===== src/rtl/konami_pkg.sv =====
// Shared constants for the Konami-code acceptor display: segment glyphs
// (bit 0 = segment A, bit 6 = segment G) and the acceptor state encoding.
package konami_pkg;

    localparam logic [6:0] GLYPH_U     = 7'b0111110;
    localparam logic [6:0] GLYPH_P     = 7'b1110011;
    localparam logic [6:0] GLYPH_D     = 7'b1011110;
    localparam logic [6:0] GLYPH_N     = 7'b1010100;
    localparam logic [6:0] GLYPH_L     = 7'b0111000;
    localparam logic [6:0] GLYPH_F     = 7'b1110001;
    localparam logic [6:0] GLYPH_R     = 7'b1010000;
    localparam logic [6:0] GLYPH_H     = 7'b1110100;
    localparam logic [6:0] GLYPH_ZERO  = 7'b0111111;
    localparam logic [6:0] GLYPH_ONE   = 7'b0000110;
    localparam logic [6:0] GLYPH_TWO   = 7'b1011011;
    localparam logic [6:0] GLYPH_NINE  = 7'b1101111;
    localparam logic [6:0] GLYPH_DASH  = 7'b1000000;
    localparam logic [6:0] GLYPH_BLANK = 7'b0000000;

    typedef enum logic [3:0] {
        ST_IDLE   = 4'd0,
        ST_STEP1  = 4'd1,
        ST_STEP2  = 4'd2,
        ST_STEP3  = 4'd3,
        ST_STEP4  = 4'd4,
        ST_STEP5  = 4'd5,
        ST_STEP6  = 4'd6,
        ST_STEP7  = 4'd7,
        ST_STEP8  = 4'd8,
        ST_ACCEPT = 4'd9,
        ST_ERR1   = 4'd10,
        ST_ERR2   = 4'd11,
        ST_ERR3   = 4'd12,
        ST_ERR4   = 4'd13,
        ST_ERR5   = 4'd14,
        ST_ERR6   = 4'd15
    } acceptor_state_e;

    localparam logic [3:0] ACCEPT_STATE = ST_ACCEPT;

endpackage


===== src/rtl/konami_glyph_rom.sv =====
// Combinational glyph lookup: segment pattern for one digit position of a
// given acceptor state. Positions 4 and up are always blank.
module konami_glyph_rom
    import konami_pkg::*;
(
    input  logic [3:0] state,
    input  logic [2:0] digit,
    output logic [6:0] seg
);

    logic [6:0] col0;
    logic [6:0] col1;
    logic [6:0] col3;

    always_comb begin
        col0 = GLYPH_DASH;
        col1 = GLYPH_DASH;
        col3 = GLYPH_DASH;

        // Steps pair up as direction words (up/dn/lf/rh) plus a 1/2 ordinal.
        case (acceptor_state_e'(state))
            ST_STEP1, ST_STEP2: begin col0 = GLYPH_U; col1 = GLYPH_P; end
            ST_STEP3, ST_STEP4: begin col0 = GLYPH_D; col1 = GLYPH_N; end
            ST_STEP5, ST_STEP7: begin col0 = GLYPH_L; col1 = GLYPH_F; end
            ST_STEP6, ST_STEP8: begin col0 = GLYPH_R; col1 = GLYPH_H; end
            default: ;
        endcase

        case (acceptor_state_e'(state))
            ST_STEP1, ST_STEP3, ST_STEP5, ST_STEP6: col3 = GLYPH_ONE;
            ST_STEP2, ST_STEP4, ST_STEP7, ST_STEP8: col3 = GLYPH_TWO;
            default: ;
        endcase

        seg = GLYPH_BLANK;
        if (!digit[2]) begin
            if (state == ACCEPT_STATE) begin
                seg = GLYPH_NINE;
            end else if (state > ACCEPT_STATE) begin
                seg = GLYPH_ZERO;
            end else begin
                case (digit[1:0])
                    2'd0:    seg = col0;
                    2'd1:    seg = col1;
                    2'd2:    seg = GLYPH_DASH;
                    default: seg = col3;
                endcase
            end
        end
    end

endmodule


===== src/rtl/konami_scan_display.sv =====
// Multiplexed 7-segment scanner showing the acceptor state, with blinking
// in the accept state. Outputs are registered (one cycle behind the scan).
module konami_scan_display
    import konami_pkg::*;
#(
    parameter int NUM_DIGITS = 4,
    parameter int SCAN_DIV   = 1000,
    parameter int BLINK_DIV  = 64
) (
    input  logic                  clk,
    input  logic                  reset,
    input  logic [3:0]            state,
    input  logic                  enable,
    output logic [6:0]            seg,
    output logic [NUM_DIGITS-1:0] digit_sel
);

    localparam int P_W = (SCAN_DIV > 1) ? $clog2(SCAN_DIV) : 1;
    localparam int F_W = (BLINK_DIV > 1) ? $clog2(BLINK_DIV) : 1;
    localparam logic [P_W-1:0] P_LAST = P_W'(SCAN_DIV - 1);
    localparam logic [F_W-1:0] F_LAST = F_W'(BLINK_DIV - 1);
    localparam logic [2:0]     D_LAST = 3'(NUM_DIGITS - 1);

    logic [P_W-1:0]        p_q, p_d;
    logic [2:0]            d_q, d_d;
    logic [3:0]            latched_state_q, latched_state_d;
    logic [F_W-1:0]        frame_q, frame_d;
    logic                  blink_on_q, blink_on_d;
    logic [6:0]            seg_q, seg_d;
    logic [NUM_DIGITS-1:0] digit_sel_q, digit_sel_d;

    logic [6:0] glyph;
    logic       p_tc;
    logic       frame_end;

    konami_glyph_rom u_glyph_rom (
        .state (latched_state_q),
        .digit (d_q),
        .seg   (glyph)
    );

    always_comb begin
        p_tc      = (p_q == P_LAST);
        frame_end = p_tc && (d_q == D_LAST);

        p_d = p_tc ? '0 : p_q + P_W'(1);
        d_d = d_q;
        if (p_tc) begin
            d_d = (d_q == D_LAST) ? '0 : d_q + 3'd1;
        end

        latched_state_d = frame_end ? state : latched_state_q;

        // Keyed on the incoming latched state so the first frame after
        // leaving accept is already visible; counting only covers frames
        // that were themselves shown as accept.
        frame_d    = frame_q;
        blink_on_d = blink_on_q;
        if (latched_state_d != ACCEPT_STATE) begin
            frame_d    = '0;
            blink_on_d = 1'b1;
        end else if (frame_end && (latched_state_q == ACCEPT_STATE)) begin
            if (frame_q == F_LAST) begin
                frame_d    = '0;
                blink_on_d = ~blink_on_q;
            end else begin
                frame_d = frame_q + F_W'(1);
            end
        end

        seg_d       = GLYPH_BLANK;
        digit_sel_d = '0;
        if (enable && blink_on_q) begin
            seg_d       = glyph;
            digit_sel_d = NUM_DIGITS'(1) << d_q;
        end
    end

    always_ff @(posedge clk or posedge reset) begin
        if (reset) begin
            p_q             <= '0;
            d_q             <= '0;
            latched_state_q <= ST_IDLE;
            frame_q         <= '0;
            blink_on_q      <= 1'b1;
            seg_q           <= '0;
            digit_sel_q     <= '0;
        end else begin
            p_q             <= p_d;
            d_q             <= d_d;
            latched_state_q <= latched_state_d;
            frame_q         <= frame_d;
            blink_on_q      <= blink_on_d;
            seg_q           <= seg_d;
            digit_sel_q     <= digit_sel_d;
        end
    end

    assign seg       = seg_q;
    assign digit_sel = digit_sel_q;

endmodule


===== config.mk =====
export PLATFORM = asap7
export DESIGN_NAME = konami_scan_display
export DESIGN_NICKNAME = d
export VERILOG_FILES = /design/src/rtl/konami_pkg.sv /design/src/rtl/konami_glyph_rom.sv /design/src/rtl/konami_scan_display.sv
export SDC_FILE = /design/constraint.sdc
export NUM_CORES = 1
export LEC_CHECK = 0
export ABC_AREA = 1
export BUFFER_PORTS_ARGS = -buffer_cell BUFx4_ASAP7_75t_R
export CAP_MARGIN = 20
export CORE_AREA = 1 1 9.1 7.7
export CORNER = TC
export DETAILED_ROUTE_END_ITERATION = 10
export DIE_AREA = 0 0 10.1 8.7
export PLACE_DENSITY = 0.9
export SLEW_MARGIN = 20
export SYNTH_ARGS = -nofsm -noshare
export SYNTH_HDL_FRONTEND = slang
export SYNTH_SLANG_ARGS = --single-unit

===== constraint.sdc =====
# times in ps, capacitances in fF
create_clock -name clk -period 310 [get_ports clk]
set_input_delay 62 -clock clk [delete_from_list [all_inputs] [get_ports clk]]
set_output_delay 62 -clock clk [all_outputs]
set_load 5 [all_outputs]

==> results_dict.tcl <==
set metrics [dict create \
    finalWorstSetupSlack_ps 10.3 \
    grt_setup_unrepaired "yes" \
    leakagePower_uw 0.0304 \
    cts_tree "built" \
    place_inst 320 \
    cpLargestDelayFamily "simple AND/OR/NAND/NOR gates" \
    ys_seq_elements 35 \
    start_util 0.578 \
    grt_pass1_vias 1754 \
    ctsRootBufferMaster "BUFx2" \
    grt_max_degree 25 \
    fin_crit_sh 0.967 \
    diodes 0 \
    pre_cts_slack_ps 7.87 \
    worstReg2RegStart "p_q[0]" \
    syn_area_sq_um 30.1 \
    cpPeakStageDelay_ps 77 \
    setup_violations 0 \
    ant_nets 0 \
    fin_cells 330 \
    num_vias 1855 \
    die_w_um 10.1 \
    p_comb_frac 0.069 \
    hp-class "in -> async" \
    max-cap-violations 0 \
    placed_cell_area_sq_um 35.9 \
    grt_pass1_wl_um 751 \
    grt_usage 0.0659 \
    p_sw_uw 54.6 \
    cellPowerDensity_nw_per_um2 4870 \
    seq_area_frac_synth 0.440 \
    dp_hpwl_um 355 \
    crit_path_max_fanout 7 \
    finalHoldViolCount 0 \
    worst_pin_slew_ps 104 \
    ys_types 26 \
    switching_share 0.304 \
    core_area_sq_um 52.1 \
    ir_worst_vdd_uv 1550 \
    critPathBufInv 2 \
    internal_power_uw 125 \
    drc 0 \
    die_y_um 8.70 \
    fin_setup_tns_ps 0 \
    htree_levels 2 \
    io_pins 18 \
    cpMostUsedCell "NAND2x2" \
    area_growth_pct 22.4 \
    clock_latency_ps 53 \
    overflow 0 \
    num_rows 24 \
    rrSetupSlack_ps 10 \
    yosysWarnings 1 \
    skew_ps 5.48 \
    cpMaxStageDelayCell "DFFASRHQNx1" \
    power_frac_seq 0.457 \
    place.gp.congestion 0.503 \
    final_area_sq_um 36.9 \
    timing.fmax_mhz 3340 \
    drt_wl_total_um 432 \
    crit_chain "NOR2x2 > NAND3x2 > INVx3 > NAND2x2 > OAI21x1 > NAND2x1 > NOR2x2 > NAND2x2 > INVx3 > NAND2x2" \
    syn_area_per_cell_sq_um 0.145 \
    crit_type "reg -> reg" \
    cts_buffers 5 \
    syn_inst 208 \
    path_clk_slew_ps 33 \
    outcome "complete, no violations" \
    period_needed_ps 300 \
    cp_data_arrival_time_ps 339 \
    reg2reg_depth 10 \
    rr_endpoint "blink_on_q" \
    dr.pass1.iters 4 \
    worstSetupStartpointType "register" \
    cp-end-kind "register" \
    post_cts_resized 0 \
    cts_num_sinks 35 \
    final_nets 288 \
    worstPathRequired_ps 349 \
    cts_buffer_depth 2 \
    final_layout_size_suffix_gt1_frac 0.333 \
    power.share.clock 0.474 \
    dieArea_sq_um 87.9 \
    slew_viol_final 0 \
    drt_iter0_drc 22 \
    relSlewSlack 0.676 \
    port_buffers 17 \
    wl_per_cell_um 1.31 \
    vias_per_cell 5.62 \
]
[cell type report]
cell class | count | area, sq um
fill | 269 | 15.3
multi-input combinational | 127 | 14.7
sequential | 35 | 13.3
timing repair buffer | 32 | 3.05
inverter | 45 | 2.07
tie | 35 | 1.53
tap | 48 | 1.40
clock buffer | 7 | 0.714
clock inverter | 1 | 0.0875
[sequential cells by signal (all words and copies together), names as in the netlist]
name             cells
p_q                 10
seg                  7
frame_q              6
digit_sel            4
latched_state_q      4
d_q                  3
blink_on_q           1
[cells in the mapped netlist]
| library cell | number | share of area |
|---|---|---|
| XNOR2x2 | 2 | 0.011 |
| OA21x2 | 5 | 0.017 |
| OAI21x1 | 8 | 0.031 |
| NAND2x1 | 12 | 0.035 |
| AND3x1 | 13 | 0.038 |
| XOR2x2 | 9 | 0.048 |
| OR4x2 | 1 | 0.0039 |
| AND2x2 | 10 | 0.029 |
| NOR2x1 | 14 | 0.041 |
| TIEHIx1 | 1 | 0.0015 |
| OR3x1 | 2 | 0.0058 |
| NOR2x2 | 13 | 0.063 |
| AND2x4 | 1 | 0.0048 |
| INVx2 | 3 | 0.0058 |
| NAND3x1 | 5 | 0.027 |
| NOR3x2 | 1 | 0.0097 |
| AOI21x1 | 14 | 0.054 |
| INVx1 | 40 | 0.058 |
| DFFASRHQNx1 | 35 | 0.44 |
| NAND3x2 | 1 | 0.0097 |
| AOI211x1 | 1 | 0.0058 |
| OR4x1 | 1 | 0.0034 |
| AO21x1 | 5 | 0.015 |
| INVx3 | 2 | 0.0048 |
| NAND2x2 | 6 | 0.029 |
| AND4x1 | 3 | 0.010 |
[per-stage QoR]
| step | utilization | power [uW] | hold WS (ps) |
|---|---|---|---|
| final | 0.707 | 180 | 34.3 |
| after global routing | 0.707 | 185 | 33.1 |
| after CTS | 0.704 | 180 | 34.9 |
| after detailed placement | 0.688 | 97.4 | 59.0 |
| after global placement | 0.688 | 97.4 | 58.1 |
| after floorplan | - | 93.3 | 56.9 |
[cell families after synthesis]
group	share of synthesized area
other cells	0.00145
flops	0.440
simple gates	0.308
buf+inv	0.0687
xor+xnor	0.0586
compound gates	0.122
[power by group through the flow]
stage | registers (uW) | clock network [uW] | logic (uW)
floorplan | 85.1 | 0 | 8.12
global placement | 85.1 | 0 | 12.2
detailed placement | 85.1 | 0 | 12.3
CTS | 82.1 | 85.9 | 12.3
global route | 82.1 | 90.0 | 13.2
finish | 82.1 | 85.1 | 12.4
[what timing repair did]
action	4_1_cts	5_1_grt
hold endpoints to repair	0	0
hold buffers	0	0
setup buffers	0	3
setup endpoints to repair	0	2
[worst max-delay path by stage]
stage / from / end / slack [ps] / cells past startpoint
after floorplan: p_q[0] / blink_on_q / 15 / 10
after global placement: p_q[0] / frame_q[3] / 13 / 10
after CTS: p_q[1] / frame_q[5] / 4 / 10
after global routing: p_q[1] / blink_on_q / -2 / 10
final: p_q[0] / blink_on_q / 10 / 10
after detailed placement: p_q[0] / frame_q[3] / 8 / 10
[cells in the final DEF, fill, tap and decap left out, types with 2 or more instances in the layout]
cell type,n
AND2x2,10
NOR2x1,14
BUFx4,17
XOR2x2,9
NAND2x2,6
AOI21x1,14
XNOR2x2,2
AND4x1,3
BUFx2,5
BUFx3,15
OAI21x1,8
INVx2,3
NAND3x1,5
DFFASRHQNx1,35
AND3x1,13
TIEHIx1,35
NOR2x2,13
INVx1,40
AO21x1,5
BUFx8,2
OR3x1,2
NAND2x1,12
OA21x2,5
INVx3,2
[metal layers]
layer	up-vias	global-route usage	share of wire	routed length [um]
M1	752	-	-	-
M2	988	0.158	0.38	166
M3	102	0.123	0.48	208
M4	13	0.0245	0.10	45
M5	0	0.0183	0.025	11
M6	0	0	0	0
M7	-	0	0	0
Note: power is estimated with default switching activity, not from simulation.
